===== config.mk =====
export PLATFORM = ihp-sg13g2
export DESIGN_NAME = sap1_controller_sequencer
export DESIGN_NICKNAME = d
export VERILOG_FILES = /design/src/rtl/sap1_pkg.sv /design/src/rtl/sap1_ring_counter.sv /design/src/rtl/sap1_controller_sequencer.sv
export SDC_FILE = /design/constraint.sdc
export NUM_CORES = 1
export LEC_CHECK = 0
export BUFFER_PORTS_ARGS = -buffer_cell sg13g2_buf_1
export CORE_AREA = 24 24 87 90
export CTS_BUF_LIST = sg13g2_buf_4 sg13g2_buf_8
export CTS_CLUSTER_DIAMETER = 100
export DETAILED_ROUTE_END_ITERATION = 8
export DIE_AREA = 0 0 111 114
export PLACE_DENSITY = 0.44
export SYNTH_ARGS = -nofsm -noshare
export SYNTH_HDL_FRONTEND = slang
export SYNTH_SLANG_ARGS = --single-unit
export TNS_END_PERCENT = 10

===== constraint.sdc =====
create_clock -name clk -period 0.98 [get_ports clk]
set_clock_uncertainty 0.15 [all_clocks]
set_input_delay 0.049 -clock clk [delete_from_list [all_inputs] [get_ports clk]]
set_output_delay 0.049 -clock clk [all_outputs]
set_load 0.05 [all_outputs]

===== src/rtl/sap1_pkg.sv =====
// Shared types and constants for the SAP-1 controller/sequencer.
package sap1_pkg;

  typedef enum logic [3:0] {
    OP_LDA = 4'h0,
    OP_ADD = 4'h1,
    OP_SUB = 4'h2,
    OP_OUT = 4'hE,
    OP_HLT = 4'hF
  } opcode_e;

  // Control word in W-bus datasheet order.
  typedef struct packed {
    logic cp;
    logic ep;
    logic lm_bar;
    logic ce_bar;
    logic li_bar;
    logic ei_bar;
    logic la_bar;
    logic ea;
    logic su;
    logic eu;
    logic lb_bar;
    logic lo_bar;
  } ctrl_word_t;

  // Every control deasserted: active-high at 0, active-low at 1.
  localparam ctrl_word_t CTRL_IDLE = '{
    cp: 1'b0, ep: 1'b0, lm_bar: 1'b1, ce_bar: 1'b1, li_bar: 1'b1, ei_bar: 1'b1,
    la_bar: 1'b1, ea: 1'b0, su: 1'b0, eu: 1'b0, lb_bar: 1'b1, lo_bar: 1'b1
  };

  // Bit positions of each T-state in the one-hot ring.
  localparam int T1 = 0;
  localparam int T2 = 1;
  localparam int T3 = 2;
  localparam int T4 = 3;
  localparam int T5 = 4;
  localparam int T6 = 5;

endpackage


===== src/rtl/sap1_ring_counter.sv =====
// One-hot T-state ring. Reset loads T1; a halt request parks the ring at
// all-zeros, and an all-zero ring stays there until reset.
module sap1_ring_counter #(
  parameter int NUM_TSTATES = 6
) (
  input  logic                   clk,
  input  logic                   rst,
  input  logic                   halt_req,
  output logic [NUM_TSTATES-1:0] t_state
);

  // Rotate one position per clock; zero rotates to zero, which holds HALT.
  always_ff @(posedge clk) begin
    if (rst)           t_state <= NUM_TSTATES'(1);
    else if (halt_req) t_state <= '0;
    else               t_state <= {t_state[NUM_TSTATES-2:0], t_state[NUM_TSTATES-1]};
  end

endmodule


===== src/rtl/sap1_controller_sequencer.sv =====
// SAP-1 controller/sequencer: T-state ring plus opcode decode into the
// 12-signal control word, with HLT handling.
// Optional macro SAP1_ILLEGAL_OP_HALT_EN: undefined opcodes seen in T4 halt
// the machine and raise the sticky illegal_op flag; otherwise they act as NOPs.
module sap1_controller_sequencer
  import sap1_pkg::*;
#(
  parameter int INSTRUCTION_WIDTH = 4,
  parameter int NUM_TSTATES       = 6
) (
  input  logic                         clk,
  input  logic                         rst,
  input  logic [INSTRUCTION_WIDTH-1:0] instruction_bus,
  output logic [NUM_TSTATES-1:0]       t_state,
  output logic                         Cp,
  output logic                         Ep,
  output logic                         Lm_bar,
  output logic                         CE_bar,
  output logic                         Li_bar,
  output logic                         Ei_bar,
  output logic                         La_bar,
  output logic                         Ea,
  output logic                         Su,
  output logic                         Eu,
  output logic                         Lb_bar,
  output logic                         Lo_bar,
  output logic                         hlt,
  output logic                         illegal_op
);

  localparam logic [INSTRUCTION_WIDTH-1:0] LDA = INSTRUCTION_WIDTH'(OP_LDA);
  localparam logic [INSTRUCTION_WIDTH-1:0] ADD = INSTRUCTION_WIDTH'(OP_ADD);
  localparam logic [INSTRUCTION_WIDTH-1:0] SUB = INSTRUCTION_WIDTH'(OP_SUB);
  localparam logic [INSTRUCTION_WIDTH-1:0] OUT = INSTRUCTION_WIDTH'(OP_OUT);
  localparam logic [INSTRUCTION_WIDTH-1:0] HLT = INSTRUCTION_WIDTH'(OP_HLT);

  logic       halt_q;
  logic       halt_req;
  logic       stop_op;
  ctrl_word_t cw;

`ifdef SAP1_ILLEGAL_OP_HALT_EN
  logic op_legal;
  logic illegal_q;

  assign op_legal = (instruction_bus == LDA) || (instruction_bus == ADD) ||
                    (instruction_bus == SUB) || (instruction_bus == OUT) ||
                    (instruction_bus == HLT);
  assign stop_op  = (instruction_bus == HLT) || !op_legal;

  // Sticky record that an undefined opcode caused the halt.
  always_ff @(posedge clk) begin
    if (rst)                                illegal_q <= 1'b0;
    else if (t_state[T4] && !op_legal)      illegal_q <= 1'b1;
  end

  assign illegal_op = illegal_q;
`else
  assign stop_op    = (instruction_bus == HLT);
  assign illegal_op = 1'b0;
`endif

  // Halting is decided at the edge that ends T4, in place of advancing to T5.
  assign halt_req = t_state[T4] && stop_op;

  sap1_ring_counter #(.NUM_TSTATES(NUM_TSTATES)) u_ring (
    .clk      (clk),
    .rst      (rst),
    .halt_req (halt_req),
    .t_state  (t_state)
  );

  // HALT flag; only reset clears it.
  always_ff @(posedge clk) begin
    if (rst)           halt_q <= 1'b0;
    else if (halt_req) halt_q <= 1'b1;
  end

  assign hlt = halt_q && !rst;

  // Control word decode: fetch in T1..T3, opcode-driven execute in T4..T6.
  always_comb begin
    cw = CTRL_IDLE;
    if (!rst && !halt_q) begin
      if (t_state[T1]) begin
        cw.ep     = 1'b1;
        cw.lm_bar = 1'b0;
      end else if (t_state[T2]) begin
        cw.cp     = 1'b1;
      end else if (t_state[T3]) begin
        cw.ce_bar = 1'b0;
        cw.li_bar = 1'b0;
      end else if (t_state[T4]) begin
        if (instruction_bus == LDA || instruction_bus == ADD || instruction_bus == SUB) begin
          cw.ei_bar = 1'b0;
          cw.lm_bar = 1'b0;
        end else if (instruction_bus == OUT) begin
          cw.ea     = 1'b1;
          cw.lo_bar = 1'b0;
        end
      end else if (t_state[T5]) begin
        if (instruction_bus == LDA) begin
          cw.ce_bar = 1'b0;
          cw.la_bar = 1'b0;
        end else if (instruction_bus == ADD || instruction_bus == SUB) begin
          cw.ce_bar = 1'b0;
          cw.lb_bar = 1'b0;
        end
      end else if (t_state[T6]) begin
        if (instruction_bus == ADD || instruction_bus == SUB) begin
          cw.eu     = 1'b1;
          cw.la_bar = 1'b0;
          cw.su     = (instruction_bus == SUB);
        end
      end
    end
  end

  assign Cp     = cw.cp;
  assign Ep     = cw.ep;
  assign Lm_bar = cw.lm_bar;
  assign CE_bar = cw.ce_bar;
  assign Li_bar = cw.li_bar;
  assign Ei_bar = cw.ei_bar;
  assign La_bar = cw.la_bar;
  assign Ea     = cw.ea;
  assign Su     = cw.su;
  assign Eu     = cw.eu;
  assign Lb_bar = cw.lb_bar;
  assign Lo_bar = cw.lo_bar;

endmodule

* Word-level counts from Yosys, hierarchy flattened
Cells that the tools add are included.
** Cells by class
- Mux-type cells :: 34
- Equality and inequality tests :: 4
- Reduce and logical (&&, ||, !) cells :: 10
** Operators by type and width (count)
- 2-to-1 mux 1 bit :: 26
- 2-to-1 mux 12 bit :: 1
- 2-to-1 mux 10 bit :: 1
- 2-to-1 mux 9 bit :: 1
- == test 4 bit (second input constant) :: 2
- 2-to-1 mux 7 bit :: 1
- 2-to-1 mux 2 bit :: 3
- == test 4 x 1 -> 1 bit (second input constant) :: 1
- == test 4 x 2 -> 1 bit (second input constant) :: 1
- zero test 4 bit :: 1
- logical AND 1 bit :: 3
- logical OR 1 bit :: 3
- 2-to-1 mux 3 bit :: 1
- zero test 1 bit :: 2
- OR reduction 2 bit :: 1
** Word-level totals
- Output and inout bits :: 20
- Input bits :: 6
- Register bits after elaboration :: 7
- Word-level logic and storage cells :: 51

* Logic depth before layout (Yosys ltp)
Gate-level depths: netlist of the first run.
- Depth after elaboration :: 10
- Gate-level depth with buffers :: 3
- Depth with buffers taken out :: 3

* Modules after synthesis
Synthesis of the first run repeated with hierarchy kept, for this count alone.
** Second synthesis, totals
- Cell total of the unflattened synthesis :: 53
- Area, all modules :: 785.6 µm²
** Modules (own cells, without submodules)
- sap1_controller_sequencer :: area an instance 410.0 µm², times used 1, cells each 38, sequential area each 49.0 µm²
- sap1_ring_counter :: area an instance 375.6 µm², times used 1, cells each 15, sequential area each 293.9 µm²

* Worst setup path before layout of the first run
Ideal clock, no wire load.
- Path kind :: register to output
- From :: register u_ring.t_state[1]
- To :: output port Lo_bar
- Data required time :: 781 ps
- Buffers on the path :: 0
- Stages on the path, launching flop included :: 4
- Setup slack :: -421 ps
- Arrival :: 1202 ps
- Cells stage by stage :: dfrbpq_1 > nor4_2 > and2_1 > nand4_1
** Between the ends
- Word-level cells in the longest chain between the ends :: 3
** Ends and longest elaborated chain
- start: declaration :: RTL line sap1_ring_counter.sv:9 : output logic [NUM_TSTATES-1:0] t_state
- start signal: assignment :: RTL line sap1_ring_counter.sv:16 : else t_state <= {t_state[NUM_TSTATES-2:0], t_state[NUM_TSTATES-1]};
- 2-to-1 mux 10 bit :: RTL line sap1_controller_sequencer.sv:88 : end else if (t_state[T2]) begin
- 2-to-1 mux 9 bit :: RTL line sap1_controller_sequencer.sv:85 : if (t_state[T1]) begin
- 2-to-1 mux 12 bit :: RTL line sap1_controller_sequencer.sv:84 : if (!rst && !halt_q) begin
- end: declaration :: RTL line sap1_controller_sequencer.sv:26 : output logic Lo_bar,
Every way passes these cells.

* Worst setup path in the final report of the first run
Ends and elaborated chain as after synthesis.

==> results.cfg, run 1 <==
[critical_path]
cp_data_arrival_time_ns = 0.92
path_cells = nor4_2 > and2_2 > nand4_1 > buf_8
r2r_end = u_ring.t_state[2]$_SDFF_PP0_
slowest_delay_ns = 0.19
reg2reg_from = u_ring.t_state[3]$_SDFF_PP0_
cp-end-kind = primary output
rr_worst_depth = 3
critical_path_class = reg -> out
critPathSlowestCell = dfrbpq_2
required_ns = 0.78
rrSetupSlack_ns = 0.12
path_delay_family = simple AND/OR/NAND/NOR gates
crit_path_max_fanout = 3
start_kind = flop
path_buf_inv = 1

[route]
vias = 481
drt_first_pass_iters = 4
wl_metal4_um = 0
wl_per_cell_um = 22.4
drt_iter0_drc = 25
drt-total-wl_um = 2180
wl_metal3_um = 1060
route.detailed.drc = 0
wl_metal2_um = 1120
via_per_inst = 4.96
ant_nets = 0

[synth]
ys_top_cells_by_area = dfrbpq_1 44%, and2_1 9.3%, and4_1 7.4%
synth.most_common_cell = and2_1
yosysSeqAreaShare_pct = 44.0
ys_types = 22
syn_area_per_cell_um2 = 15.0
ys_ff_latch = 7
synth_warnings = 1
yosys.area.top_type = dfrbpq_1
synth-main-ff-cell = dfrbpq_1
syn_inst = 52
synth_top_area_share_pct = 44.0
synth_common_cells = 8 x and2_1, 7 x dfrbpq_1, 4 x and4_1, 4 x nor2_1
syn_area_um2 = 780

[floorplan]
core_um2 = 3800
start_util_pct = 20.5
die_w_um = 111
rows = 16
ios = 26
tap_cells = 0
fp.dieH_um = 114
die_area_um2 = 12700

[timing]
tightest_slew_ns = 0.225
fmax_mhz = 890
rsz0062_at_grt = yes
final-hold-violation-count = 0
final_max_slew_viol_count = 0
fanout_violations = 0
final.period_utilization_pct = 115
max-slew-margin-rel_pct = 91.0
setup_violations = 11
layout_setup_ws_ns = -0.144
min_period_ns = 1.12

[clock_tree]
cts_tree = built
clock_sinks = 7
h-tree-depth = 1
clock_path_buffers = 2
root_buffer = buf_4
clock_latency_ns = 0.16
cts_inserted_buffers = 3
clkTransAtPathRegs_ns = 0.03

[grt]
grt_antenna_before_repair = 0
gr-total-overflow = 0
grt_pass1_vias = 529
grt_max_degree = 7
grt_pass1_wl_um = 3410
gr-usage-all-layers_pct = 2.56

[placed_design]
place_area_um2 = 1220
port_buffers = 24
dp_hpwl_um = 1890
dpl.cell_count = 92
place_congestion = 0.541

[power]
peakVddDrop_mv = 5.60
power.leakage_nw = 158
cellPowerDensity_nw_per_um2 = 508

[min_path]
hold_path.class = in -> reg
holdPathStages = 3
min_to = halt_q$_SDFFE_PP0P_
hold_start = rst

[cells_and_area]
diodes = 0
regArea_um2 = 348
fillCellCount = 271
final_area_um2 = 1340
synthToLayoutAreaGrowth_pct = 72.1
nets = 104
instances_no_fill = 97
drive_gt1_share_pct = 27.8
multi_input_comb_area_um2 = 437

[outcome]
violations = negative setup slack
status = complete, but fails checks

[flow_run]
cap_viol_max_count = 0
-- worst max path at each step --
stage                                      start      to  slack [ns]  cells past startpoint
detailed placement           halt_q$_SDFFE_PP0P_  Lb_bar       -0.02                      4
CTS                 u_ring.t_state[1]$_SDFF_PP0_  Lb_bar       -0.15                      4
finish              u_ring.t_state[1]$_SDFF_PP0_  Lo_bar       -0.14                      4
global route        u_ring.t_state[1]$_SDFF_PP0_  Lo_bar       -0.23                      4
floorplan           u_ring.t_state[0]$_SDFF_PP1_  Lo_bar       -0.31                      3
global placement             halt_q$_SDFFE_PP0P_  Lb_bar       0.005                      4
-- tightest hold or removal path, cell delays in order --
cell	delay, ns
buf_1	0.07
buf_1	0.15
a21oi_1	0.06
-- report_power, final --
part	internal, mW	switching (mW)	total (mW)
logic	0.0342	0.0662	0.100
registers	0.397	0.00529	0.402
clock network	0.115	0.0650	0.180
total	0.545	0.137	0.682
-- logic make-up (layout without fill, tap and decap cells) --
family	count (synthesis)	count (layout)	synth area share, %
simple gates	32	32	41.6
flops	7	7	44.0
compound gates	6	6	7.67
buf+inv	4	43	3.02
other cells	2	8	1.86
xor+xnor	1	1	1.86
-- state kept, by name, summed over array words and instances, names as in the netlist --
signal,count
u_ring.t_state,6
halt_q,1
-- through the flow --
step	util (%)	setup slack, ns	hold WS, ns	setup TNS [ns]	total power [mW]
3_5_place_dp	32.1	-0.0223	0.161	-0.0454	0.500
4_1_cts	35.0	-0.150	0.0446	-1.16	0.686
2_1_floorplan	-	-0.312	-0.0483	-1.74	0.461
5_1_grt	35.3	-0.235	0.0723	-1.78	0.712
3_3_place_gp	32.1	0.00477	0.158	0	0.500
6_report	35.3	-0.144	0.0562	-1.09	0.682
-- final cells by class --
type	instances	share of cell area [%]
Inverter	3	1.22
Multi-Input combinational cell	39	32.6
Clock buffer	3	3.24
Timing Repair Buffer	36	32.3
Clock inverter	1	0.405
Sequential cell	7	25.9
Tie cell	8	4.32
-- repair_timing --
action	CTS	global route
gates resized for setup	12	3
pin swaps	6	0
hold buffers	0	0
setup buffers	1	0
endpoints found under the hold margin	0	0
setup endpoints to repair	13	12
gates cloned	0	0
-- layer usage --
| layer | track usage, % | share of wire [%] | vias up |
|---|---|---|---|
| Metal1 | - | - | 271 |
| Metal3 | 4.21 | 49 | 0 |
| Metal4 | 0 | 0 | 0 |
| Metal2 | 6.29 | 51 | 210 |
| Metal5 | 0 | 0 | - |
-- layout by cell type, fill, tap and decap left out, types with 3 or more instances in the layout --
| cell type | instances |
|---|---|
| nor2_1 | 3 |
| and4_1 | 4 |
| nor2b_1 | 3 |
| dfrbpq_1 | 4 |
| and2_1 | 7 |
| inv_1 | 4 |
| buf_4 | 6 |
| tiehi | 7 |
| dfrbpq_2 | 3 |
| buf_8 | 9 |
| nor4_2 | 3 |
| buf_1 | 22 |
Note: power is estimated with default switching activity, not from simulation.
==> run 2: changes to the inputs <==
--- a/config.mk
+++ b/config.mk
@@ -5,13 +5,15 @@
 export SDC_FILE = /design/constraint.sdc
 export NUM_CORES = 1
 export LEC_CHECK = 0
+export ABC_AREA = 1
 export BUFFER_PORTS_ARGS = -buffer_cell sg13g2_buf_1
 export CORE_AREA = 24 24 87 90
 export CTS_BUF_LIST = sg13g2_buf_4 sg13g2_buf_8
 export CTS_CLUSTER_DIAMETER = 100
 export DETAILED_ROUTE_END_ITERATION = 8
 export DIE_AREA = 0 0 111 114
-export PLACE_DENSITY = 0.44
+export HOLD_SLACK_MARGIN = 0.03
+export PLACE_DENSITY = 0.46
 export SYNTH_ARGS = -nofsm -noshare
 export SYNTH_HDL_FRONTEND = slang
 export SYNTH_SLANG_ARGS = --single-unit
==> run 2 against run 1 <==
  * The flow still finishes with violations (negative setup slack)
  * Area after synthesis increased by 10%
  * Die area unchanged
  * Wire length is 11% higher
  * Design area is 0.68% higher
  * Clock power is 2% higher
  * Non-clock buffer count shrank 3
  * Critical path depth rose by 2
  * Final cell count grew 21%
  * Count of clock-buffer cells in the layout unchanged
  * Combinational power rose by 4%
  * Utilization increased by 0.24 points
  * Largest power group unchanged
==> results.cfg, run 2 <==
[outcome]
status = complete, but fails checks
violations = negative setup slack

[floorplan]
start_util_pct = 22.7
tap_cells = 0
die_area_um2 = 12700
die_w_um = 111
rows = 16
core_um2 = 3800
fp.dieH_um = 114
ios = 26

[power]
swShare_pct = 21.3
total_power_uw = 692
power.leakage_nw = 156
p_clk_share_pct = 26.7
peakVddDrop_mv = 2.77
switchingPower_uw = 147
cellPowerDensity_nw_per_um2 = 512
seq_power_share_pct = 58.3
pwr-share-comb_pct = 15.0
intPower_uw = 544

[timing]
fmax_mhz = 913
layout_setup_ws_ns = -0.116
rsz0062_at_grt = yes
setup_violations = 11
hold_slack_ns = 0.0761
max-slew-margin-rel_pct = 90.5
final_max_slew_viol_count = 0
tightest_slew_ns = 0.239
tns_ns = -0.735
final.period_utilization_pct = 112
final-hold-violation-count = 0
min_period_ns = 1.10
fanout_violations = 0

[synth]
synth_top_area_share_pct = 39.8
syn_area_um2 = 862
yosys.area.top_type = dfrbpq_1
syn_inst = 75
yosysSeqAreaShare_pct = 39.8
ys_ff_latch = 7
synth.most_common_cell = nor2_1
synth_warnings = 1
ys_top_cells_by_area = dfrbpq_1 40%, nor2_1 18%, nand2_1 13%
synth_common_cells = 21 x nor2_1, 16 x nand2_1, 10 x inv_1, 7 x dfrbpq_1, 4 x nand3_1
synth-main-ff-cell = dfrbpq_1
syn_area_per_cell_um2 = 11.5
ys_types = 16

[placed_design]
place_congestion = 0.515
dp_hpwl_um = 2040
port_buffers = 24

[route]
wl_per_cell_um = 20.6
vias = 519
via_per_inst = 4.44
route.detailed.drc = 0
drt_first_pass_iters = 4
ant_nets = 0
drt_iter0_drc = 27
drt-total-wl_um = 2410

[cells_and_area]
final_core_util_pct = 35.5
fillCellCount = 275
layout_common_cells = 19 x buf_1, 15 x nand2_1, 15 x nor2_1
largest_reg_flops = 6
nets = 124
top_register = u_ring.t_state
synthToLayoutAreaGrowth_pct = 56.8
final_common_cell = buf_1
largestRegisters = u_ring.t_state: 6 flops, halt_q: 1 flops
drive_gt1_share_pct = 32.5
regArea_um2 = 354
diodes = 0
multi_input_comb_area_um2 = 461

[clock_tree]
cts_inserted_buffers = 3
root_buffer = buf_4
clock_latency_ns = 0.16
cts_tree = built
clkTransAtPathRegs_ns = 0.03
h-tree-depth = 1
clock_sinks = 7
clock_path_buffers = 2

[grt]
grt_pass1_wl_um = 3610
gr-usage-all-layers_pct = 2.73
grt_antenna_before_repair = 0
grt_pass1_vias = 548
gr-total-overflow = 0
grt_max_degree = 7

[critical_path]
start_kind = flop
critical_path_class = reg -> out
cp-end-kind = primary output
setup.worst_path.start = u_ring.t_state[1]$_SDFF_PP0_
r2r_end = u_ring.t_state[2]$_SDFF_PP0_
cp_data_arrival_time_ns = 0.90
endpoint = Lb_bar
rrSetupSlack_ns = 0.11
crit_path_max_fanout = 4
required_ns = 0.78
rr_worst_depth = 5
reg2reg_from = u_ring.t_state[3]$_SDFF_PP0_

[min_path]
hold_path.class = in -> reg

[flow_run]
cap_viol_max_count = 0
run 2: cell count changes after synthesis, sizes merged, moves of 2 or more:
cell | previous run | this run
and2 | 8 | 0
and4 | 4 | 0
inv | 3 | 12
nand2 | 3 | 18
nand3 | 0 | 4
nor2 | 4 | 23
nor2b | 3 | 0
nor3 | 1 | 3
nor4 | 4 | 0
o21ai | 2 | 0
run 2: what timing repair did:
item,4_1_cts,5_1_grt
endpoints found under the setup margin,11,15
cloned,0,0
hold buffers,1,0
resized for setup,19,7
pin swaps,5,5
setup buffers,1,4
hold endpoints to repair,1,0
run 2: metal layers:
metal / wire length [um] / track usage (%)
Metal5: 0 / 0
Metal2: 1310 / 7.25
Metal3: 1060 / 4.09
Metal4: 33 / 0
run 2: worst min path at each step:
stage	from	endpoint	cells past startpoint	slack, ns
floorplan	rst	halt_q$_SDFFE_PP0P_	1	-0.05
global route	rst	u_ring.t_state[0]$_SDFF_PP1_	4	0.10
finish	rst	u_ring.t_state[0]$_SDFF_PP1_	4	0.08
global placement	u_ring.t_state[0]$_SDFF_PP1_	u_ring.t_state[1]$_SDFF_PP0_	2	0.15
CTS	rst	u_ring.t_state[0]$_SDFF_PP1_	4	0.08
detailed placement	u_ring.t_state[5]$_SDFF_PP0_	u_ring.t_state[0]$_SDFF_PP1_	2	0.15
run 2: power by group through the flow:
stage	Clock, mW	Combinational (mW)	Sequential, mW
floorplan	0	0.0513	0.420
global placement	0	0.0913	0.407
detailed placement	0	0.0916	0.407
CTS	0.188	0.0992	0.403
global route	0.201	0.115	0.404
finish	0.184	0.104	0.403
run 2: area by class of cell:
type	count	share of cell area (%)
Multi-Input combinational cell	53	34.1
Clock buffer	3	3.22
Tie cell	8	4.30
Sequential cell	7	26.2
Timing Repair Buffer	33	26.2
Clock inverter	1	0.403
Inverter	12	5.64
run 2: metrics by stage:
step	std cells	cell area (um2)	setup slack, ns
floorplan	81	929	-0.286
detailed placement	107	1170	-0.0218
global route	117	1350	-0.197
global placement	107	1170	-0.0242
CTS	113	1300	-0.102
finish	117	1350	-0.116
run 2: cells by family after synthesis:
logic type      Yosys count  share of synthesized area [%]
compound gates            1                           1.05
xor+xnor                  1                           1.68
buf+inv                  13                           8.84
flops                     7                           39.8
other cells               2                           1.68
simple gates             51                           46.9
run 2: critical path, cell delays in order (launching register included):
cell	delay (ns)
dfrbpq_2	0.20
nor2_2	0.08
buf_1	0.08
nand3_1	0.10
nor2_1	0.08
nand2b_1	0.07
buf_4	0.11
==> run 3: changes to the inputs <==
--- a/config.mk
+++ b/config.mk
@@ -13,7 +13,7 @@
 export DETAILED_ROUTE_END_ITERATION = 8
 export DIE_AREA = 0 0 111 114
 export HOLD_SLACK_MARGIN = 0.03
-export PLACE_DENSITY = 0.46
+export PLACE_DENSITY = 0.49
 export SYNTH_ARGS = -nofsm -noshare
 export SYNTH_HDL_FRONTEND = slang
 export SYNTH_SLANG_ARGS = --single-unit
==> run 3 against run 2 <==
  * The flow still finishes with violations (negative setup slack)
  * Via count fell by 0.77%
  * Die area did not move
  * Setup slack improved by 0.029 ns
  * Power fell by 0.73%
  * Non-clock buffer count fell by 3
  * Largest cell class unchanged
  * Largest power group unchanged
==> results.cfg, run 3 (same netlist as run 2, synthesis figures left out) <==
[cells_and_area]
regArea_um2 = 352
nets = 121
diodes = 0
layout_common_cells = 17 x nor2_1, 16 x buf_1, 15 x nand2_1
final_common_cell = nor2_1
top_register = u_ring.t_state
final_area_um2 = 1330
largestRegisters = u_ring.t_state: 6 flops, halt_q: 1 flops
drive_gt1_share_pct = 30.7
fillCellCount = 281
largest_reg_flops = 6
multi_input_comb_area_um2 = 454
synthToLayoutAreaGrowth_pct = 54.3

[placed_design]
place_area_um2 = 1170
place_congestion = 0.521
dp_slack_ns = -0.0266
port_buffers = 24
dp_hpwl_um = 1930

[floorplan]
tap_cells = 0
die_w_um = 111
fp.dieH_um = 114
die_area_um2 = 12700
core_um2 = 3800
ios = 26
start_util_pct = 22.7
rows = 16

[critical_path]
r2r_end = u_ring.t_state[5]$_SDFF_PP0_
required_ns = 0.78
crit_top_cell = nor2_2
reg2reg_from = u_ring.t_state[3]$_SDFF_PP0_
cp-end-kind = primary output
slowest_delay_ns = 0.18
path_delay_family = simple AND/OR/NAND/NOR gates
cp_data_arrival_time_ns = 0.87
path_depth = 7
endpoint = Ea
critPathSlowestCell = dfrbpq_1
path_buf_inv = 3
critical_path_class = reg -> out
start_kind = flop
rrSetupSlack_ns = 0.10
setup.worst_path.start = halt_q$_SDFFE_PP0P_
crit_path_max_fanout = 3
rr_worst_depth = 5
path_cells = nor2_2 > nand2_2 > nor2_2 > nand3_1 > buf_1 > inv_2 > buf_8

[clock_tree]
clock_path_buffers = 2
clock_latency_ns = 0.16
root_buffer = buf_4
clock_sinks = 7
cts_tree = built
h-tree-depth = 1
clkTransAtPathRegs_ns = 0.03
cts_inserted_buffers = 3

[outcome]
violations = negative setup slack
status = complete, but fails checks

[grt]
grt_pass1_wl_um = 3460
grt_max_degree = 7
gr-total-overflow = 0
grt_antenna_before_repair = 0
grt_pass1_vias = 540
gr-usage-all-layers_pct = 2.57

[timing]
final_max_slew_viol_count = 0
tightest_slew_ns = 0.226
fmax_mhz = 938
setup_violations = 10
final.period_utilization_pct = 109
fanout_violations = 0
layout_setup_ws_ns = -0.0861
rsz0062_at_grt = yes
min_period_ns = 1.07
final-hold-violation-count = 0
max-slew-margin-rel_pct = 91.0

[route]
route.detailed.drc = 0
drt_first_pass_iters = 3
drt-total-wl_um = 2220
ant_nets = 0
drt_iter0_drc = 20
wl_per_cell_um = 19.5
vias = 515
via_per_inst = 4.52

[power]
cellPowerDensity_nw_per_um2 = 516
power.leakage_nw = 156
peakVddDrop_mv = 4.17

[min_path]
hold_path.class = in -> reg

[flow_run]
cap_viol_max_count = 0
## run 3: changes by cell type in the layout (fill, tap and decap cells not counted)
| cell | delta |
|---|---|
| buf_1 | -3 |
| nor2_1 | +2 |
| nor2_2 | -2 |
| buf_4 | -1 |
| buf_8 | +1 |
| dfrbpq_1 | +1 |
| dfrbpq_2 | -1 |
## run 3: what timing repair did
item	CTS	global route
hold buffers	1	0
pin swaps	5	1
gates resized for setup	21	3
setup buffers	1	1
endpoints found under the hold margin	1	0
setup endpoints to repair	11	13
## run 3: worst min path at each step
stage / startpoint / to / slack [ns] / cells after the start
floorplan: rst / halt_q$_SDFFE_PP0P_ / -0.05 / 1
global placement: u_ring.t_state[0]$_SDFF_PP1_ / u_ring.t_state[1]$_SDFF_PP0_ / 0.15 / 2
detailed placement: u_ring.t_state[1]$_SDFF_PP0_ / u_ring.t_state[2]$_SDFF_PP0_ / 0.15 / 2
CTS: instruction_bus[3] / halt_q$_SDFFE_PP0P_ / 0.08 / 5
global route: rst / u_ring.t_state[0]$_SDFF_PP1_ / 0.11 / 4
finish: instruction_bus[3] / halt_q$_SDFFE_PP0P_ / 0.08 / 5
## run 3: report_power, final
group	switching [mW]	total [mW]	internal (mW)
clock	0.0669	0.182	0.115
combinational	0.0705	0.102	0.0314
sequential	0.00542	0.403	0.398
total	0.143	0.687	0.544
## run 3: area by class of cell
cell class,count,share of cell area [%]
multi-input cells,53,34.1
flip-flops and latches,7,26.5
repair buffers,30,25.6
inverters,12,5.73
tie cells,8,4.37
clock buffers,3,3.27
clock inverters,1,0.409
## run 3: through the flow
stage               TNS (ns)  utilization (%)  hold slack [ns]  power, mW  instances
finish                -0.541             35.0           0.0756      0.687        114
CTS                   -0.534             34.4           0.0752      0.686        113
detailed placement   -0.0266             30.7            0.152      0.498        107
floorplan             -0.969                -          -0.0483      0.471         81
global placement     -0.0166             30.7            0.150      0.498        107
global route           -1.23             35.0            0.110      0.717        114
## run 3: layer usage
layer / part of all wire (%) / track usage, % / wire length [um]
Metal2: 53 / 6.79 / 1180
Metal3: 47 / 3.89 / 1040
Metal4: 0 / 0 / 0
Metal5: 0 / 0 / 0
## run 3: worst register-to-register path, stage by stage, from the launching register on
cell and delay (ns):
dfrbpq_2 0.21, nand2_1 0.06, nor2_1 0.09, nand2b_1 0.14, nand2_2 0.08, nor2_1 0.04
